## config.mk

```make
export PLATFORM = ihp-sg13g2
export DESIGN_NAME = fwd_hazard_unit
export DESIGN_NICKNAME = d
export VERILOG_FILES = /design/src/rtl/fwd_hazard_unit.sv
export SDC_FILE = /design/constraint.sdc
export NUM_CORES = 1
export LEC_CHECK = 0
export BUFFER_PORTS_ARGS = -buffer_cell sg13g2_buf_2
export CAP_MARGIN = 20
export CORE_ASPECT_RATIO = 0.75
export CORE_MARGIN = 22
export CORE_UTILIZATION = 43
export DETAILED_ROUTE_END_ITERATION = 8
export MAX_ROUTING_LAYER = Metal4
export PLACE_DENSITY = 0.78
export SYNTH_ARGS = -nofsm -noshare
export SYNTH_HDL_FRONTEND = slang
export SYNTH_SLANG_ARGS = --single-unit
```

## constraint.sdc

```tcl
create_clock -name clk -period 1.23 [get_ports clk]
set_input_delay 0.0615 -clock clk [delete_from_list [all_inputs] [get_ports clk]]
set_output_delay 0.0615 -clock clk [all_outputs]
set_load 0.02 [all_outputs]
```

## src/rtl/fwd_hazard_unit.sv

```systemverilog
// Operand bypass and load-use hazard tracker for the in-order pipeline.
// Keeps a shadow of the destination of every register write still in flight
// in the DEPTH stages after decode, substitutes the youngest in-flight result
// for each source operand, and stalls decode while a late-produced result
// is not yet available.
module fwd_hazard_unit #(
  parameter int DATA_W     = 16,
  parameter int RADDR_W    = 3,
  parameter int DEPTH      = 3,
  parameter int LATE_STAGE = 1
) (
  input  logic                    clk,
  input  logic                    reset,
  input  logic                    issue_valid,
  input  logic [RADDR_W-1:0]      issue_dest,
  input  logic                    issue_we,
  input  logic                    issue_late,
  input  logic                    flush,
  input  logic [DEPTH*DATA_W-1:0] stage_result,
  input  logic                    srcA_used,
  input  logic [RADDR_W-1:0]      srcA_addr,
  input  logic [DATA_W-1:0]       rfA_data,
  input  logic                    srcB_used,
  input  logic [RADDR_W-1:0]      srcB_addr,
  input  logic [DATA_W-1:0]       rfB_data,
  output logic [DATA_W-1:0]       opA_data,
  output logic [DATA_W-1:0]       opB_data,
  output logic                    fwdA_hit,
  output logic                    fwdB_hit,
  output logic                    stall,
  output logic [15:0]             stall_count
);

  localparam int IDX_W = (DEPTH > 1) ? $clog2(DEPTH) : 1;

  // Result of searching the tracker for one source operand.
  typedef struct packed {
    logic             hit;   // youngest match is ready: forward it
    logic             pend;  // youngest match is late and not ready: stall
    logic [IDX_W-1:0] idx;   // entry index of the youngest match
  } lookup_t;

  // Tracker entries; index 0 is the youngest (output of the first stage).
  logic [DEPTH-1:0]              entValid_r;
  logic [DEPTH-1:0]              entLate_r;
  logic [DEPTH-1:0][RADDR_W-1:0] entDest_r;
  logic [15:0]                   stallCount_r;

  logic [DATA_W-1:0] slice_s [DEPTH];
  lookup_t           lkA_s;
  lookup_t           lkB_s;
  logic              stall_s;

  // Walk from oldest to youngest so the youngest match overrides older ones;
  // a ready younger match therefore masks an older pending one.
  function automatic lookup_t lookup(
    input logic                              used,
    input logic [RADDR_W-1:0]                addr,
    input logic [DEPTH-1:0]                  vld,
    input logic [DEPTH-1:0]                  late,
    input logic [DEPTH-1:0][RADDR_W-1:0]     dest
  );
    lookup_t res;
    lookup_t cand;
    logic    match;
    logic    ready;
    res = '0;
    for (int i = DEPTH - 1; i >= 0; i--) begin
      match     = used & vld[i] & (dest[i] == addr);
      ready     = ~(late[i] & (i < LATE_STAGE));
      cand.hit  = ready;
      cand.pend = ~ready;
      cand.idx  = IDX_W'(i);
      res       = match ? cand : res;
    end
    return res;
  endfunction

  // Split the flat stage result bus into one word per tracker entry.
  for (genvar g = 0; g < DEPTH; g++) begin : gSlice
    assign slice_s[g] = stage_result[g*DATA_W +: DATA_W];
  end

  // Combinational search of the tracker for both operands.
  always_comb begin
    lkA_s = lookup(srcA_used, srcA_addr, entValid_r, entLate_r, entDest_r);
    lkB_s = lookup(srcB_used, srcB_addr, entValid_r, entLate_r, entDest_r);
  end

  // A pending operand only matters when decode actually issues.
  assign stall_s  = issue_valid & (lkA_s.pend | lkB_s.pend);

  assign fwdA_hit = lkA_s.hit;
  assign fwdB_hit = lkB_s.hit;
  // While stalled the operand value is unused; the register-file value is passed.
  assign opA_data = lkA_s.hit ? slice_s[lkA_s.idx] : rfA_data;
  assign opB_data = lkB_s.hit ? slice_s[lkB_s.idx] : rfB_data;
  assign stall       = stall_s;
  assign stall_count = stallCount_r;

  // Advance the tracker every cycle; a stalled or squashed issue becomes a bubble.
  always_ff @(posedge clk or posedge reset) begin
    if (reset) begin
      entValid_r <= '0;
      entLate_r  <= '0;
      entDest_r  <= '0;
    end else begin
      for (int i = DEPTH - 1; i > 0; i--) begin
        entValid_r[i] <= entValid_r[i-1];
        entLate_r[i]  <= entLate_r[i-1];
        entDest_r[i]  <= entDest_r[i-1];
      end
      entValid_r[0] <= issue_valid & issue_we & ~flush & ~stall_s;
      entLate_r[0]  <= issue_late;
      entDest_r[0]  <= issue_dest;
    end
  end

  // Saturating count of stalled cycles; sticks at all-ones instead of wrapping.
  always_ff @(posedge clk or posedge reset) begin
    if (reset) begin
      stallCount_r <= 16'h0000;
    end else if (stall_s && (stallCount_r != 16'hFFFF)) begin
      stallCount_r <= stallCount_r + 16'h0001;
    end else begin
      stallCount_r <= stallCount_r;
    end
  end

endmodule

```

==> results of run 1 <==
==> flip-flops by register name, summed over array words and instances (netlist names) <==
signal / flops
stall_count: 16
entDest_r: 9
entValid_r: 3
entLate_r: 1
==> kinds of logic after synthesis <==
family | Yosys count
AOI/OAI and AO/OA | 35
xor gates and xnor gates | 31
buffers and inverters | 51
DFF | 29
muxes | 29
and+or+nand+nor | 126
==> cells in the final DEF (no fill, tap or decap), types with 4 or more instances in the layout <==
cell type        n
nand4_1          8
inv_1           31
nand3_1          7
buf_8           48
xnor2_1         24
o21ai_1          9
mux2_1          26
and3_1           4
and2_1           7
nand2_1         14
buf_4           11
nor2_1          23
nor3_2          18
dlygate4sd3_1    5
nor3_1          26
dfrbpq_2         6
dfrbpq_1        23
buf_2          132
buf_1           54
a221oi_1        25
nand2_2          6
xor2_1           7
==> metal layers <==
layer   vias up  global-route usage [%]
Metal1     1558                       -
Metal2     1581                    26.3
Metal3      217                    14.9
Metal4        0                   0.302
Metal5        -                       -
==> worst max path at each step <==
stage | from | endpoint | slack [ps]
2_1_floorplan | entDest_r[4] | opA_data[15] | 2
3_3_place_gp | entDest_r[5] | opA_data[9] | -110
3_5_place_dp | entDest_r[1] | opA_data[12] | -210
4_1_cts | entDest_r[2] | opA_data[5] | -310
5_1_grt | entDest_r[5] | opA_data[13] | -470
6_report | entDest_r[5] | opA_data[11] | -380
==> worst register-to-register path: cells and delay by family (launching register included) <==
kind / cells / stage delay (ps)
AO/OA/AOI/OAI: 1 / 170
XOR/XNOR: 2 / 240
flip-flops: 1 / 200
buffers and inverters: 5 / 530
AND/OR/NAND/NOR: 2 / 310
==> report_power, final <==
group,internal (W),total [W],switching (W)
combinational,0.000303,0.000554,0.000251
sequential,0.00130,0.00131,0.0000141
clock,0.000274,0.000520,0.000245
==> stage by stage <==
step / hold slack (ps) / setup slack [ps] / power [W] / util, % / cell area [um2]
floorplan: 93.7 / 1.79 / 0.00151 / - / 4420
global placement: 155 / -114 / 0.00173 / 64.9 / 6240
detailed placement: 153 / -209 / 0.00175 / 64.9 / 6240
CTS: 5.26 / -312 / 0.00232 / 73.6 / 7080
global route: 14.2 / -469 / 0.00246 / 77.4 / 7450
finish: 30.8 / -382 / 0.00239 / 77.4 / 7450
==> area by class of cell <==
type                            count  share of cell area (%)
Sequential cell                    29                    19.2
Timing Repair Buffer              244                    39.8
Multi-Input combinational cell    221                    36.9
Clock inverter                      3                   0.219
Clock buffer                        9                    1.75
Inverter                           28                    2.05
==> what timing repair did <==
| item | in CTS | in global routing |
|---|---|---|
| setup endpoints to repair | 48 | 50 |
| hold endpoints to repair | 4 | 1 |
| hold buffers | 4 | 1 |
| pin swaps | 38 | 29 |
| resized for setup | 59 | 30 |
| setup buffers | 15 | 11 |
==> impl_metrics.tcl, run 1 <==
set metrics [dict create \
    hold-path-cell-count 2 \
    syn_inst 301 \
    reg2reg_to "stall_count[3]" \
    areaGrowthSynthToFinish_pct 71.0 \
    synthMostInstantiatedCell "nor3_1" \
    delay_of_the_slowest_critical_path_stage_ps 200 \
    cp.arrival_ps 1550 \
    crit-reg2reg-launch "entDest_r[0]" \
    critical-path-slowest-cell "dfrbpq_2" \
    r2r.worst_path.cells 10 \
    critPathMaxFanout 8 \
    power_leakage_nw 222 \
    timing_max_transition_violations_final 0 \
    setup.worst_path.class "flip-flop to primary output" \
    yosys.area_share.simple_pct 26.0 \
    multiInputGateArea_um2 2750 \
    synth_xor_area_share_pct 10.3 \
    slew_headroom_pct 90.3 \
    mappedNetlistArea_um2 4360 \
    path_clk_slew_ps 40 \
    ys_dominant_reg_cell "dfrbpq_1" \
    top_signal_layer_used "Metal4" \
    clock_tree_from_tritoncts "built" \
    drt_iter0_drc 286 \
    worst-slew-pin-transition_ps 244 \
    cp.depth 11 \
    cts.root.buffer_cell "buf_4" \
    clk_path_buf_depth 2 \
    routed_wire_length_um 17600 \
    rsz0062_at_grt "true" \
    synth_seq_cells 29 \
    final_period_minus_worst_setup_slack_ps 1610 \
    n_fill_cell 361 \
    hold_end "entValid_r[0]" \
    min-delay-path-class "input port to flip-flop" \
    cp_cell_sequence "buf_1 -> xor2_1 -> buf_2 -> nor4_2 -> buf_1 -> buf_1 -> nor3_2 -> buf_8 -> nor3_1 -> nor3_2 -> buf_2" \
    cp_common_cell "buf_1" \
    synth_compound_area_share_pct 10.5 \
    gp_congestion 0.791 \
    floorplan.initialDensity_pct 45.3 \
    grt_use_total_pct 13.9 \
    layout.area.seq_um2 1430 \
    wl_metal4_um 1470 \
    dr_total_vias 3356 \
    min_from "issue_valid" \
    netlist_top_cells_area "dfrbpq_1 33%, mux2_1 12%, nor3_1 9.2%" \
    tap-cell-count 0 \
    cts.sink_count 29 \
    stdcell_count 534 \
    synth_top_area_cell "dfrbpq_1" \
    setup_viol_count_final 48 \
    io_buffer_count 147 \
    synth_top_area_share_pct 32.6 \
    first_pass_iters 4 \
    global_route.overflow_total 0 \
    net_count_reported_at_finish 630 \
    critPathBufInv 6 \
    row_count 22 \
    cpLargestDelayFamily "buffers and inverters" \
    finalSetupTns_ps -15000 \
    metal3_wirelength_from_detailed_routing_um 6940 \
    syn-mean-instance-area_um2 14.5 \
    fanout_violations 0 \
    via_count_of_the_first_global_routing_pass 3164 \
    place.detailed.hpwl_um 12600 \
    maximum_number_of_pins_on_one_net_before_global_route_repair 9 \
    fp.dieH_um 131 \
    fp.coreArea_um2 9620 \
    postSynthNetCount 398 \
    grt_pass1_wl_um 23600 \
    crit_path_start_kind "flip-flop" \
    wl_per_cell_um 32.9 \
    finalHoldViolations 0 \
    run_status "finished with violations" \
    io_pins 148 \
    clock_buffers_created_by_tritoncts 9 \
    post_synth_num_cell_types 26 \
    worst_ep_required_time_ps 1170 \
    drcViolationCount 0 \
    cts_max_level 3 \
    final_layout_size_suffix_gt1_share_pct 43.8 \
    wirelength_metal2_um 9190 \
    power-per-cell-area_nw_per_um2 320 \
    grt_antenna_before_repair 0 \
    setup_skew_ps 3.60 \
    synth_comb_area_leader "simple AND/OR/NAND/NOR gates" \
    antenna_left 0 \
    final_critical_path_setup_slack_ps -382 \
    yosysSeqAreaShare_pct 32.6 \
    die-width_um 160 \
    worst_setup_path_end_kind "primary output" \
    dieArea_um2 21000 \
    clkLatencyLatePin_ps 220 \
    worst-r2r-setup-slack_ps -350 \
    achievable-frequency_mhz 620 \
    max_cap_viol_count 0 \
    final_min_period_over_clock_period_pct 131 \
    via_per_inst 6.28 \
    peakVddDrop_mv 3.85 \
    failed_checks "setup timing" \
    final_antenna_diode_count 0 \
    place.detailed.instances 492 \
    post_synth_mux_area_share_pct 12.1 \
    synthesis.yosys.warnings 1 \
    synth_top_cells_by_count "44 x nor3_1, 29 x dfrbpq_1, 28 x inv_1, 28 x mux2_1, 26 x nor2_1" \
]
Note: power is estimated with default switching activity, not from simulation.
==> run 2, diff against run 1 <==
--- a/config.mk
+++ b/config.mk
@@ -13,6 +13,7 @@
 export DETAILED_ROUTE_END_ITERATION = 8
 export MAX_ROUTING_LAYER = Metal4
 export PLACE_DENSITY = 0.78
+export SETUP_SLACK_MARGIN = 0.15
 export SYNTH_ARGS = -nofsm -noshare
 export SYNTH_HDL_FRONTEND = slang
 export SYNTH_SLANG_ARGS = --single-unit
==> run 2 against run 1 <==
The run still ends with setup timing unresolved; design area rose by 1.9%; clock power rose by 9.4%; sequential power barely moved; die area did not move; sequential share of layout area fell by 0.17 points; utilization rose by 1.5 points; clock skew rose by 5.6 ps; register-to-register slack got worse by 40 ps; critical path depth did not move; largest cell class unchanged.
==> impl_metrics.tcl, run 2 (same netlist as run 1, synthesis figures left out) <==
set metrics [dict create \
    crit_path_start_kind "flip-flop" \
    hold_end "entValid_r[0]" \
    clk_path_buf_depth 2 \
    failed_checks "setup timing" \
    dieArea_um2 21000 \
    fanout_violations 0 \
    floorplan.initialDensity_pct 45.3 \
    hold-path-cell-count 2 \
    gp_congestion 0.759 \
    routed_wire_length_um 18100 \
    multiInputGateArea_um2 2820 \
    cp_cell_sequence "buf_1 -> xor2_1 -> buf_1 -> buf_1 -> nor4_2 -> buf_2 -> mux2_2 -> buf_1 -> nor3_2 -> nor3_2 -> buf_2" \
    maximum_number_of_pins_on_one_net_before_global_route_repair 9 \
    power-per-cell-area_nw_per_um2 323 \
    cts.root.buffer_cell "buf_4" \
    total_power_w 0.00245 \
    reg2reg_to "stall_count[2]" \
    stdcell_count 543 \
    final_period_minus_worst_setup_slack_ps 1720 \
    largest_reg_flops 16 \
    critPathBufInv 6 \
    drt_iter0_drc 277 \
    delay_of_the_slowest_critical_path_stage_ps 190 \
    setup_viol_count_final 52 \
    cp.depth 11 \
    place.detailed.instances 480 \
    slew_headroom_pct 90.7 \
    drcViolationCount 0 \
    setup.worst_path.class "flip-flop to primary output" \
    grt_pass1_wl_um 23900 \
    final_critical_path_setup_slack_ps -493 \
    cts.sink_count 29 \
    die-width_um 160 \
    cpLargestDelayFamily "buffers and inverters" \
    worst_setup_path_end_kind "primary output" \
    via_per_inst 6.26 \
    fp.coreArea_um2 9620 \
    worst_ep_required_time_ps 1170 \
    rsz0062_at_grt "true" \
    cts_max_level 3 \
    max_cap_viol_count 0 \
    io_pins 148 \
    net_count_reported_at_finish 636 \
    highest_count_cells_in_the_layout_ignoring_fill_and_taps "133 x buf_2, 58 x buf_1, 51 x buf_8" \
    clkLatencyLatePin_ps 220 \
    wl_per_cell_um 33.3 \
    crit-reg2reg-launch "entDest_r[2]" \
    clock_tree_from_tritoncts "built" \
    final_common_cell "buf_2" \
    critPathMaxFanout 3 \
    row_count 22 \
    first_pass_iters 4 \
    finalHoldViolations 0 \
    final_min_period_over_clock_period_pct 140 \
    path_clk_slew_ps 40 \
    run_status "finished with violations" \
    cp_common_cell "buf_1" \
    place.detailed.hpwl_um 12200 \
    peakVddDrop_mv 3.06 \
    fp.dieH_um 131 \
    worst-r2r-setup-slack_ps -390 \
    clock_buffers_created_by_tritoncts 9 \
    timing_max_transition_violations_final 0 \
    antenna_left 0 \
    final_layout_size_suffix_gt1_share_pct 50.8 \
    tap-cell-count 0 \
    final_antenna_diode_count 0 \
    achievable-frequency_mhz 580 \
    power_leakage_nw 212 \
    grt_antenna_before_repair 0 \
    min-delay-path-class "input port to flip-flop" \
    final_core_utilization_pct 78.9 \
    io_buffer_count 147 \
    areaGrowthSynthToFinish_pct 74.3 \
    via_count_of_the_first_global_routing_pass 3205 \
    dr_total_vias 3399 \
    min_from "issue_we" \
    setup_skew_ps 9.21 \
    global_route.overflow_total 0 \
    grt_use_total_pct 14.3 \
    cp.arrival_ps 1660 \
    layout.area.seq_um2 1450 \
    r2r.worst_path.cells 11 \
    critical-path-slowest-cell "dfrbpq_2" \
    worst-slew-pin-transition_ps 232 \
    n_fill_cell 370 \
]
## run 2: cell type report
cell class | instances | area share (%)
Clock inverter | 3 | 0.215
Multi-Input combinational cell | 221 | 37.1
Timing Repair Buffer | 250 | 39.6
Sequential cell | 29 | 19.0
Clock buffer | 12 | 2.01
Inverter | 28 | 2.01
## run 2: per-layer routing
metal | share of wire [%] | wire [um] | GRT usage (%)
Metal2 | 53 | 9660 | 28.8
Metal3 | 35 | 6370 | 13.2
Metal4 | 11 | 2070 | 1.32
Metal5 | 0 | 0 | -
## run 2: power breakdown
part | internal [W] | switching [W]
Clock | 0.000302 | 0.000267
Combinational | 0.000312 | 0.000248
Sequential | 0.00130 | 0.0000234
## run 2: worst max path at each step
stage	from	to
3_3_place_gp	entDest_r[0]	stall_count[6]
2_1_floorplan	entDest_r[2]	stall_count[10]
3_5_place_dp	entDest_r[2]	stall_count[6]
4_1_cts	entDest_r[2]	opA_data[2]
6_report	entDest_r[5]	opA_data[9]
5_1_grt	entDest_r[4]	opB_data[13]
## run 2: what timing repair did
action,CTS,global route
hold buffers,4,0
pin swaps,32,25
resized for setup,70,24
setup buffers,28,16
endpoints found under the setup margin,51,52
endpoints found under the hold margin,4,0
## run 2: stage by stage
| step | hold WS (ps) | cell area [um2] | TNS [ps] | setup WS [ps] |
|---|---|---|---|---|
| floorplan | 93.6 | 4600 | 0 | 29.2 |
| global placement | 154 | 6200 | -1450 | -76.8 |
| detailed placement | 153 | 6200 | -2670 | -123 |
| CTS | 12.7 | 7280 | -12380 | -318 |
| global route | 1.39 | 7590 | -22460 | -558 |
| finish | 12.0 | 7590 | -17800 | -493 |
